[config.mk]
export PLATFORM = asap7
export DESIGN_NAME = auction_vickrey_seq
export DESIGN_NICKNAME = d
export VERILOG_FILES = /design/src/rtl/auction_pkg.sv /design/src/rtl/auction_top2_update.sv /design/src/rtl/auction_vickrey_seq.sv
export SDC_FILE = /design/constraint.sdc
export NUM_CORES = 1
export LEC_CHECK = 0
export ABC_AREA = 1
export BUFFER_PORTS_ARGS = -buffer_cell BUFx4_ASAP7_75t_R
export CAP_MARGIN = 30
export CORE_MARGIN = 1
export CORE_UTILIZATION = 57
export CORNER = TC
export CTS_CLUSTER_DIAMETER = 40
export CTS_CLUSTER_SIZE = 8
export DETAILED_ROUTE_END_ITERATION = 16
export PLACE_DENSITY = 0.74
export RECOVER_POWER = 50
export SKIP_CTS_REPAIR_TIMING = 1
export SLEW_MARGIN = 20
export SYNTH_ARGS = -nofsm -noshare
export SYNTH_HDL_FRONTEND = slang
export SYNTH_HIERARCHICAL = 1
export SYNTH_MINIMUM_KEEP_SIZE = 0
export SYNTH_SLANG_ARGS = --single-unit
[constraint.sdc]
# times in ps, capacitances in fF
create_clock -name clk -period 650 [get_ports clk]
set_clock_uncertainty 15 [all_clocks]
set_input_delay 65 -clock clk [delete_from_list [all_inputs] [get_ports clk]]
set_output_delay 65 -clock clk [all_outputs]
set_load 10 [all_outputs]
[src/rtl/auction_pkg.sv]
// Shared types and helpers for the sealed-bid second-price auction engine.
package auction_pkg;

  typedef enum logic [1:0] {
    StIdle,
    StCollect,
    StResult
  } state_e;

  // Bidder index width. Clamped to at least one bit so the index ports stay legal.
  function automatic int unsigned idx_width(input int unsigned n);
    return (n > 1) ? $clog2(n) : 1;
  endfunction

endpackage

[src/rtl/auction_top2_update.sv]
// Combinational update of the running top-two bid tracker with one new bid.
// Strictly higher values win; equal values go to the lower bidder index, and
// the displaced leader becomes the runner-up.
module auction_top2_update
  import auction_pkg::*;
#(
  parameter int unsigned W    = 16,
  parameter int unsigned IDXW = 2
) (
  input  logic [2*W+IDXW-1:0] cur,
  input  logic [IDXW-1:0]     id,
  input  logic [W-1:0]        value,
  output logic [2*W+IDXW-1:0] nxt
);

  typedef struct packed {
    logic [W-1:0]    max1;
    logic [W-1:0]    max2;
    logic [IDXW-1:0] id1;
  } top2_t;

  top2_t c;
  top2_t n;

  // Insert the new bid into the leader / runner-up pair.
  always_comb begin
    c = cur;
    n = c;
    if ((value > c.max1) || ((value == c.max1) && (id < c.id1))) begin
      n.max2 = c.max1;
      n.max1 = value;
      n.id1  = id;
    end else if (value > c.max2) begin
      n.max2 = value;
    end
    nxt = n;
  end

endmodule

[src/rtl/auction_vickrey_seq.sv]
// Sequential N-bidder Vickrey auction: collects streamed bids, tracks the top
// two, then presents winner and second price on a held valid/ready result port.
module auction_vickrey_seq
  import auction_pkg::*;
#(
  parameter int unsigned  N    = 4,
  parameter int unsigned  W    = 16,
  localparam int unsigned IDXW = idx_width(N)
) (
  input  logic            clk,
  input  logic            rst_n,
  input  logic            start,
  input  logic            close,
  input  logic            bid_valid,
  output logic            bid_ready,
  input  logic [IDXW-1:0] bid_id,
  input  logic [W-1:0]    bid_value,
  output logic            res_valid,
  input  logic            res_ready,
  output logic [IDXW-1:0] res_winner,
  output logic [W-1:0]    res_price,
  output logic            res_nobid,
  output logic            res_err,
  output logic            busy
);

  typedef struct packed {
    logic [W-1:0]    max1;
    logic [W-1:0]    max2;
    logic [IDXW-1:0] id1;
  } top2_t;

  localparam logic [IDXW:0] NumIds = (IDXW + 1)'(N);

  state_e       state_q;
  top2_t        top2_q;
  top2_t        top2_upd;
  top2_t        top2_nxt;
  logic [N-1:0] seen_q;
  logic [N-1:0] seen_nxt;
  logic         err_q;
  logic         err_nxt;
  logic         accept;
  logic         in_range;
  logic         dup;
  logic         take;
  logic         done;

  auction_top2_update #(
    .W    (W),
    .IDXW (IDXW)
  ) u_top2 (
    .cur   (top2_q),
    .id    (bid_id),
    .value (bid_value),
    .nxt   (top2_upd)
  );

  assign bid_ready = (state_q == StCollect);
  assign res_valid = (state_q == StResult);
  assign busy      = (state_q != StIdle);

  // Classify the incoming bid and form next-state collection values.
  always_comb begin
    accept   = bid_valid && bid_ready;
    in_range = ({1'b0, bid_id} < NumIds);
    // in_range gates the mask lookup so an out-of-range index is never used
    dup      = in_range && seen_q[bid_id];
    take     = accept && in_range && !dup;
    seen_nxt = seen_q;
    if (take) begin
      seen_nxt[bid_id] = 1'b1;
    end
    top2_nxt = take ? top2_upd : top2_q;
    err_nxt  = err_q | (accept && !take);
    // A bid arriving with close is folded in before the auction ends
    done     = (state_q == StCollect) && ((take && (&seen_nxt)) || close);
  end

  // Auction FSM with collection state and registered result outputs.
  always_ff @(posedge clk or negedge rst_n) begin
    if (!rst_n) begin
      state_q    <= StIdle;
      top2_q     <= '0;
      seen_q     <= '0;
      err_q      <= 1'b0;
      res_winner <= '0;
      res_price  <= '0;
      res_nobid  <= 1'b0;
      res_err    <= 1'b0;
    end else begin
      case (state_q)
        StIdle: begin
          if (start) begin
            state_q <= StCollect;
            top2_q  <= '0;
            seen_q  <= '0;
            err_q   <= 1'b0;
          end
        end
        StCollect: begin
          top2_q <= top2_nxt;
          seen_q <= seen_nxt;
          err_q  <= err_nxt;
          if (done) begin
            state_q <= StResult;
            // With no nonzero bid there is no real winner; report index 0, price 0
            if (top2_nxt.max1 == '0) begin
              res_winner <= '0;
              res_price  <= '0;
              res_nobid  <= 1'b1;
            end else begin
              res_winner <= top2_nxt.id1;
              res_price  <= top2_nxt.max2;
              res_nobid  <= 1'b0;
            end
            res_err <= err_nxt;
          end
        end
        StResult: begin
          if (res_ready) begin
            state_q <= StIdle;
          end
        end
        default: state_q <= StIdle;
      endcase
    end
  end

endmodule

-- Word-level counts from Yosys, hierarchy flattened
Cells that the tools add are included.
W data, S select, Z words.
- muxes and demuxes: 23
- reduce and logical (&&, ||, !) cells: 19
- equality and inequality tests: 6
- bitwise logic cells: 2
- $lt $le $gt $ge: 5
- operators by type and width (operator ; count):
    $mux W34 ; 2
    $pmux W34 S2 ; 1
    $mux W16 ; 4
    $gt A16 B16 Y1 ; 2
    $eq A16 B16 Y1 ; 1
    $logic_not A16 Y1 ; 1
    $mux W2 ; 5
    $mux W4 ; 2
    $pmux W4 S2 ; 1
    $logic_and A1 B1 Y1 ; 7
    $pmux W2 S3 ; 1
    $mux W1 ; 4
    $ne A2 B1 Y1 const B ; 2
    $or A4 B4 Y4 ; 1
    $reduce_and A2 Y1 ; 2
    $reduce_and A4 Y1 ; 1
    $reduce_bool A2 Y1 ; 2
    $lt A2 B3 Y1 const B ; 1
    $reduce_and A3 Y1 ; 1
    $bmux W1 S2 ; 1
    $demux W1 S2 ; 1
    $eq A2 B1 Y1 const B ; 1
    $eq A2 B2 Y1 const B ; 1
    $ge A2 B1 Y1 const B ; 1
    other kinds (7) ; 9
- output and inout bits: 23
- register bits after elaboration: 61
- input port bits: 24

-- Depth between registers and ports, before layout
Gate-level depths: netlist of run 1.
- depth after elaboration: 12
- mapped depth: 21
- depth with buffers taken out: 18

-- Hierarchy
Netlist of run 1, hierarchy kept.
- modules (own cells, without submodules) (module ; area each (µm²) ; seq. area each (µm²) ; cells an instance ; times used):
    auction_vickrey_seq ; 51.117 ; 23.124 ; 375 ; 1
    auction_top2_update ; 30.093 ; 0.000 ; 294 ; 1

-- Worst setup path after synthesis of run 1
Ideal clock, no wire load.
- kind: flip-flop to flip-flop
- start: register top2_q[22] (netlist bit)
- end: register res_price[10]
- cell stages (with the launch flop): 20
- buffers on the path: 2
- setup slack: 119.8 ps
- arrival: 492.1 ps
- setup time: 23.1 ps
- path through: DFFASRHQNx1 > INVx1 > XNOR2x2 > NAND2x1 > NOR2x1 > INVx1 > NOR2x1 > NAND3x2 > OAI21x1 > BUFx4f > OAI21x1 > INVx1 > NAND3x1 > NAND2x1 > NAND2x1 > NOR2x1 > NAND2x1 > OAI21x1 > BUFx6f > OAI21x1
- RTL lines (what ; RTL line ; RTL):
    start, declared ; auction_vickrey_seq.sv:36 ; top2_t top2_q;
    start signal, assigned ; auction_vickrey_seq.sv:102 ; top2_q <= top2_nxt;
    end signal, assigned ; auction_vickrey_seq.sv:114 ; res_price <= top2_nxt.max2;
    end, declared ; auction_vickrey_seq.sv:21 ; output logic [W-1:0] res_price,

==> results.yml, run 1 <==
sta:
  setup_viol: 0
  worst_slack_ps: 79.1
  max_freq_mhz: 1750
  rsz0062_at_grt: "false"
  worst_slew_pin_slew_ps: 286
  hold_viol_final: 0
  fin_crit_sh: 0.878
  final_max_slew_viol_count: 0
  period_minus_slack_ps: 571
  finalSetupTns_ps: 0
  holdWs_ps: 16.9
  relSlewSlack: 0.108
critical_path:
  crit_path_max_incr_delay_ps: 71
  cp_max_fo: 19
  worstPathRequired_ps: 677
  cp_slowest_cell: "DFFASRHQNx1"
  cp-end-kind: "register"
  critPathLaunchType: "register"
  arrival_ps: 598
  crit_type: "reg2reg"
  cp_cell_sequence: "INVx1 > XOR2x2 > NOR2x1 > NAND2x1 > INVx1 > NAND2x1 > AOI21x1 > OAI21x1 > BUFx6f > NAND2x1 > OAI21x1 > OAI21x1 > NAND2x1 > NOR2x1 > NAND2x1 > OAI21x1 > BUFx3 > OAI21x1"
synthesis:
  synth_top_area_share: 0.285
  syn_inst: 669
  ys_warn_count: 33
  synth.top_cells.by_area: "DFFASRHQNx1, OAI21x1, NAND2x1"
  synth_xor_area_frac: 0.0503
  synthSimpleGateAreaFrac: 0.245
  yosys.area_share.adder: 0.0113
  synth_area_per_cell_um2: 0.121
  synth_compound_area_frac: 0.290
  syn_area_um2: 81.2
  synth_top_area_cell: "DFFASRHQNx1"
  ys_ff_latch: 61
  synth_comb_area_leader: "compound AO/OA/AOI/OAI gates"
  yosysUniqueCellTypes: 34
  seq_area_frac_synth: 0.285
power_and_ir_drop:
  ir_drop_mv: 3.11
  power-per-cell-area_nw_per_um2: 10400
  power_leakage_nw: 61.9
layout:
  drive_gt1_frac: 0.218
  seq_area_um2: 23.1
  syn2layout_area_growth_pct: 10.8
  finish.instance_area_um2: 90.0
  multi_input_area_um2: 48.4
  num-fill-cells: 795
  nets: 788
  diodes: 0
clocking:
  h-tree-depth: 3
  clockBufferDepth: 2
  clk-insertion-delay-late_ps: 63
  root_buffer: "BUFx4"
  cts_buffers: 9
  cts_sinks: 61
  clkSlewWorstSetupHoldPaths_ps: 21
  cts_tree: "done"
routing:
  m4WireLength_um: 120
  first_pass_iters: 4
  wirelength_m2_um: 596
  wl_m3_um: 845
  vias_per_cell: 6.93
  drtIter0Drc: 107
  drcViolationCount: 0
  dr_total_vias: 5915
  highest_layer: "M5"
  routedWlPerCell_um: 1.88
  postRouteWirelength_um: 1610
  postRouteAntennaNets: 0
global_routing:
  grt_pass1_wl_um: 2620
  grt_pass1_vias: 5566
  grt_max_degree: 62
  overflow: 0
  grt_usage: 0.104
hold_path:
  hold_class: "in2reg"
floorplan:
  die_y_um: 13.9
  ios: 47
  die_w_um: 13.9
  die_area_um2: 194
  core_um2: 138
  rows: 43
  start_util: 0.589
flow_run:
  max_cap_viol_count: 0
placed_design:
  place_congestion: 0.556
  dp_worst_setup_slack_ps: 80.5
  portBuffers: 46
  hpwl_um: 1210
  dpl-instance-area_um2: 88.9
outcome:
  outcome: "finished, final reports clean"
[synth_stat cells]
| cell | count |
|---|---|
| XNOR2x2 | 8 |
| AND3x4 | 1 |
| AOI21x1 | 19 |
| AO32x1 | 19 |
| OAI22x1 | 18 |
| OA211x2 | 1 |
| NAND2x2 | 13 |
| NAND3x2 | 1 |
| INVx3 | 1 |
| BUFx12f | 2 |
| TIEHIx1 | 1 |
| INVx2 | 5 |
| OA21x2 | 21 |
| NAND3x1 | 16 |
| BUFx6f | 4 |
| AND2x2 | 20 |
| AO21x1 | 11 |
| NOR2x2 | 4 |
| AND3x1 | 2 |
| OR3x1 | 18 |
| XOR2x2 | 12 |
| OAI21x1 | 112 |
| INVx5 | 1 |
| NOR2x1 | 54 |
| NAND2x1 | 70 |
| XNOR2x1 | 4 |
| BUFx4f | 3 |
| BUFx2 | 20 |
| INVx1 | 133 |
| AOI211x1 | 1 |
| DFFASRHQNx1 | 61 |
| MAJx2 | 7 |
| BUFx3 | 5 |
| XOR2x1 | 1 |
[through the flow]
step	cells	util	total power [mW]
6_report	853	0.653	0.933
5_1_grt	853	0.653	0.970
4_1_cts	853	0.655	0.940
3_5_place_dp	839	0.644	0.862
3_3_place_gp	839	0.644	0.854
2_1_floorplan	729	-	0.778
[critical path, delay by kind of cell, from the launching register on]
family,cells,cell delay (ps)
flops,1,71
xor+xnor,1,44
simple gates,7,127
compound gates,6,139
buf+inv,4,140
[final cells by class]
class	count	share of cell area
Timing Repair Buffer	58	0.0612
Tap cell	86	0.0279
Tie cell	61	0.0296
Clock inverter	1	0.000810
Multi-Input combinational cell	433	0.538
Clock buffer	13	0.0160
Inverter	140	0.0698
Sequential cell	61	0.257
[power by group]
part	switching, mW	total, mW	internal (mW)
sequential	0.0229	0.183	0.160
combinational	0.439	0.672	0.233
clock	0.0381	0.0780	0.0399
total	0.500	0.933	0.432
[cells in the final DEF (no fill, tap or decap), drive strengths merged]
cell type / instances
INV: 141
OAI21: 112
NAND2: 83
BUF: 71
DFFASRHQN: 61
TIEHI: 61
NOR2: 58
OA21: 21
AND2: 20
AO32: 19
AOI21: 19
OR3: 18
OAI22: 18
NAND3: 17
XOR2: 13
XNOR2: 12
AO21: 11
MAJ: 7
AND3: 3
AOI211: 1
OA211: 1
[final timing paths]
path	depth (start not counted)	slack (ps)	to	from
min in group asynchronous	1	45	res_price[11]$_DFFE_PN0P_	rst_n
max reg2reg	18	79	res_price[12]$_DFFE_PN0P_	top2_q[28]$_DFFE_PN0P_
min reg2reg	1	48	top2_q[26]$_DFFE_PN0P_	top2_q[26]$_DFFE_PN0P_
min	3	17	state_q[1]$_DFFE_PN0P_	res_ready
max	18	79	res_price[12]$_DFFE_PN0P_	top2_q[28]$_DFFE_PN0P_
max in group asynchronous	1	518	top2_q[26]$_DFFE_PN0P_	rst_n
[per-layer routing]
| metal | up-vias | track usage |
|---|---|---|
| M2 | 3290 | 0.234 |
| M6 | 0 | 0 |
| M7 | - | 0 |
| M1 | 2256 | - |
| M3 | 325 | 0.223 |
| M5 | 0 | 0.0300 |
| M4 | 44 | 0.0191 |
[kinds of logic (layout without fill, tap and decap cells)]
kind of cell / Yosys count / count (layout)
buffers and inverters: 174 / 212
AND/OR/NAND/NOR: 199 / 199
flip-flops: 61 / 61
AO/OA/AOI/OAI: 202 / 202
adder cells (fa/ha/maj): 7 / 7
XOR/XNOR: 25 / 25
other: 1 / 61
[flip-flops by register name (all words and copies together) (netlist names)]
name	count
res_err	1
state_q	2
err_q	1
res_price	16
res_nobid	1
seen_q	4
top2_q	34
res_winner	2
No activity file was read; power rests on OpenSTA's default activity.
==> run 2, diff against run 1 <==
BUFFER_PORTS_ARGS = -buffer_cell BUFx3_ASAP7_75t_R   (was -buffer_cell BUFx4_ASAP7_75t_R)
==> run 2 against run 1 <==
Critical path depth rose by 2. Final cell count did not move. Critical endpoint is now res_nobid$_DFFE_PN0P_. Maximum frequency rose by 0.41%. Register-to-register slack improved by 2 ps. Wire length is 5.2% lower. Die area unchanged. Largest power group unchanged. Critical path type unchanged.
==> results.yml, run 2 (same netlist as run 1, synthesis figures left out) <==
outcome:
  outcome: "finished, final reports clean"
routing:
  routedWlPerCell_um: 1.79
  postRouteAntennaNets: 0
  dr_total_vias: 5793
  first_pass_iters: 4
  vias_per_cell: 6.79
  postRouteWirelength_um: 1520
  drtIter0Drc: 53
  drcViolationCount: 0
critical_path:
  crit_type: "reg2reg"
  cp_cell_sequence: "INVx1 > XNOR2x2 > NAND2x1 > NOR2x1 > INVx1 > NOR2x1 > NAND3x2 > OAI21x1 > BUFx6f > NAND2x1 > OAI21x1 > INVx1 > NAND3x1 > NAND2x1 > NAND2x1 > NOR2x1 > NAND2x1 > OAI21x1 > BUFx3 > AND2x2"
  cp_slowest_cell: "DFFASRHQNx1"
  crit_path_max_incr_delay_ps: 74
  critPathTopFamily: "simple AND/OR/NAND/NOR gates"
  cp_max_fo: 19
  arrival_ps: 599
  cp.buffers_inverters: 5
  cp-end-kind: "register"
  path_common_cell: "NAND2x1"
  worstPathRequired_ps: 680
  critPathLaunchType: "register"
floorplan:
  die_area_um2: 194
  ios: 47
  die_w_um: 13.9
  start_util: 0.589
  core_um2: 138
  rows: 43
  die_y_um: 13.9
global_routing:
  grt_usage: 0.100
  overflow: 0
  grt_pass1_vias: 5316
  grt_pass1_wl_um: 2530
  grt_max_degree: 62
clocking:
  cts_tree: "done"
  cts_sinks: 61
  cts_buffers: 9
  root_buffer: "BUFx4"
  h-tree-depth: 3
  clockBufferDepth: 2
  clkSlewWorstSetupHoldPaths_ps: 21
  clk-insertion-delay-late_ps: 62
layout:
  seq_area_um2: 23.1
  regMostFlops: "top2_q"
  largest_reg_flops: 34
  top_regs: "top2_q x34, res_price x16, seen_q x4"
  num-fill-cells: 790
  nets: 787
  finish.instance_area_um2: 89.7
  syn2layout_area_growth_pct: 10.5
  multi_input_area_um2: 48.4
  drive_gt1_frac: 0.218
  layout_commonest_cell: "INVx1"
  diodes: 0
  layout_common_cells: "INVx1, OAI21x1, NAND2x1, DFFASRHQNx1, TIEHIx1"
placed_design:
  place_congestion: 0.581
  dpl-instance-area_um2: 88.2
  portBuffers: 46
  hpwl_um: 1180
sta:
  setup_viol: 0
  max_freq_mhz: 1760
  period_minus_slack_ps: 569
  fin_crit_sh: 0.875
  rsz0062_at_grt: "false"
  finalSetupTns_ps: 0
  relSlewSlack: 0.143
  final_max_slew_viol_count: 0
  worst_slew_pin_slew_ps: 274
  hold_viol_final: 0
power_and_ir_drop:
  switching_share: 0.533
  p_switching_mw: 0.498
  p_comb_frac: 0.711
  clkPwrFrac: 0.093
  ir_drop_mv: 2.92
  p_int_mw: 0.436
  power-per-cell-area_nw_per_um2: 10400
  seqPwrFrac: 0.195
  power_leakage_nw: 61.7
flow_run:
  max_cap_viol_count: 0
hold_path:
  hold_class: "in2reg"
==> run 2: cell types whose count changed in the layout (fill, tap and decap cells not counted) <==
cell	before	now
BUFx10	1	4
BUFx2	14	13
BUFx3	10	43
BUFx4	43	9
BUFx6f	2	1
BUFx8	1	0
INVx4	0	1
==> run 2: worst reg2reg max path, stage delays in order, from the launching register on <==
cell and delay, ps:
DFFASRHQNx1 74, INVx1 39, XNOR2x2 44, NAND2x1 13, NOR2x1 18, INVx1 14
NOR2x1 19, NAND3x2 18, OAI21x1 39, BUFx6f 40, NAND2x1 21, OAI21x1 14
INVx1 13, NAND3x1 14, NAND2x1 15, NAND2x1 12, NOR2x1 18, NAND2x1 13
OAI21x1 13, BUFx3 41, AND2x2 45
==> run 2: layer usage <==
metal	track usage	part of all wire	wire length, um	up-vias
M3	0.204	0.51	777	271
M1	-	-	-	2256
M4	0.0185	0.060	92	43
M6	0	0	0	0
M5	0.0313	0.029	44	0
M7	0	0	0	-
M2	0.235	0.40	609	3223
==> run 2: worst paths after layout <==
path,from,endpoint,slack (ps),depth (start not counted)
min in group asynchronous,rst_n,res_price[11]$_DFFE_PN0P_,38,1
hold / removal,res_ready,state_q[1]$_DFFE_PN0P_,9,3
setup reg to reg,top2_q[22]$_DFFE_PN0P_,res_nobid$_DFFE_PN0P_,81,20
setup / recovery,top2_q[22]$_DFFE_PN0P_,res_nobid$_DFFE_PN0P_,81,20
max in group asynchronous,rst_n,top2_q[29]$_DFFE_PN0P_,520,1
hold reg to reg,top2_q[33]$_DFFE_PN0P_,top2_q[33]$_DFFE_PN0P_,49,1
==> run 2: power by group through the flow <==
stage / clock network [mW] / registers, mW / logic, mW
2_1_floorplan: 0 / 0.184 / 0.594
3_3_place_gp: 0 / 0.185 / 0.660
3_5_place_dp: 0 / 0.185 / 0.668
4_1_cts: 0.0882 / 0.183 / 0.670
5_1_grt: 0.0925 / 0.185 / 0.695
6_report: 0.0869 / 0.182 / 0.664
==> run 2: final cells by class <==
class | instances | share of cell area
Timing Repair Buffer | 57 | 0.0556
Sequential cell | 61 | 0.258
Tap cell | 86 | 0.0279
Multi-Input combinational cell | 433 | 0.539
Inverter | 140 | 0.0700
Clock inverter | 2 | 0.00179
Clock buffer | 13 | 0.0179
Tie cell | 61 | 0.0297
==> run 2: stage by stage <==
stage                util  power [mW]  hold slack [ps]  instances  worst slack (ps)
floorplan               -       0.778             28.8        729               120
global placement    0.639       0.845             48.5        838              95.1
detailed placement  0.639       0.854             49.0        838              86.4
CTS                 0.652       0.940             6.30        853              86.5
global route        0.651       0.973             3.48        853              61.8
finish              0.651       0.933             8.53        853              81.4
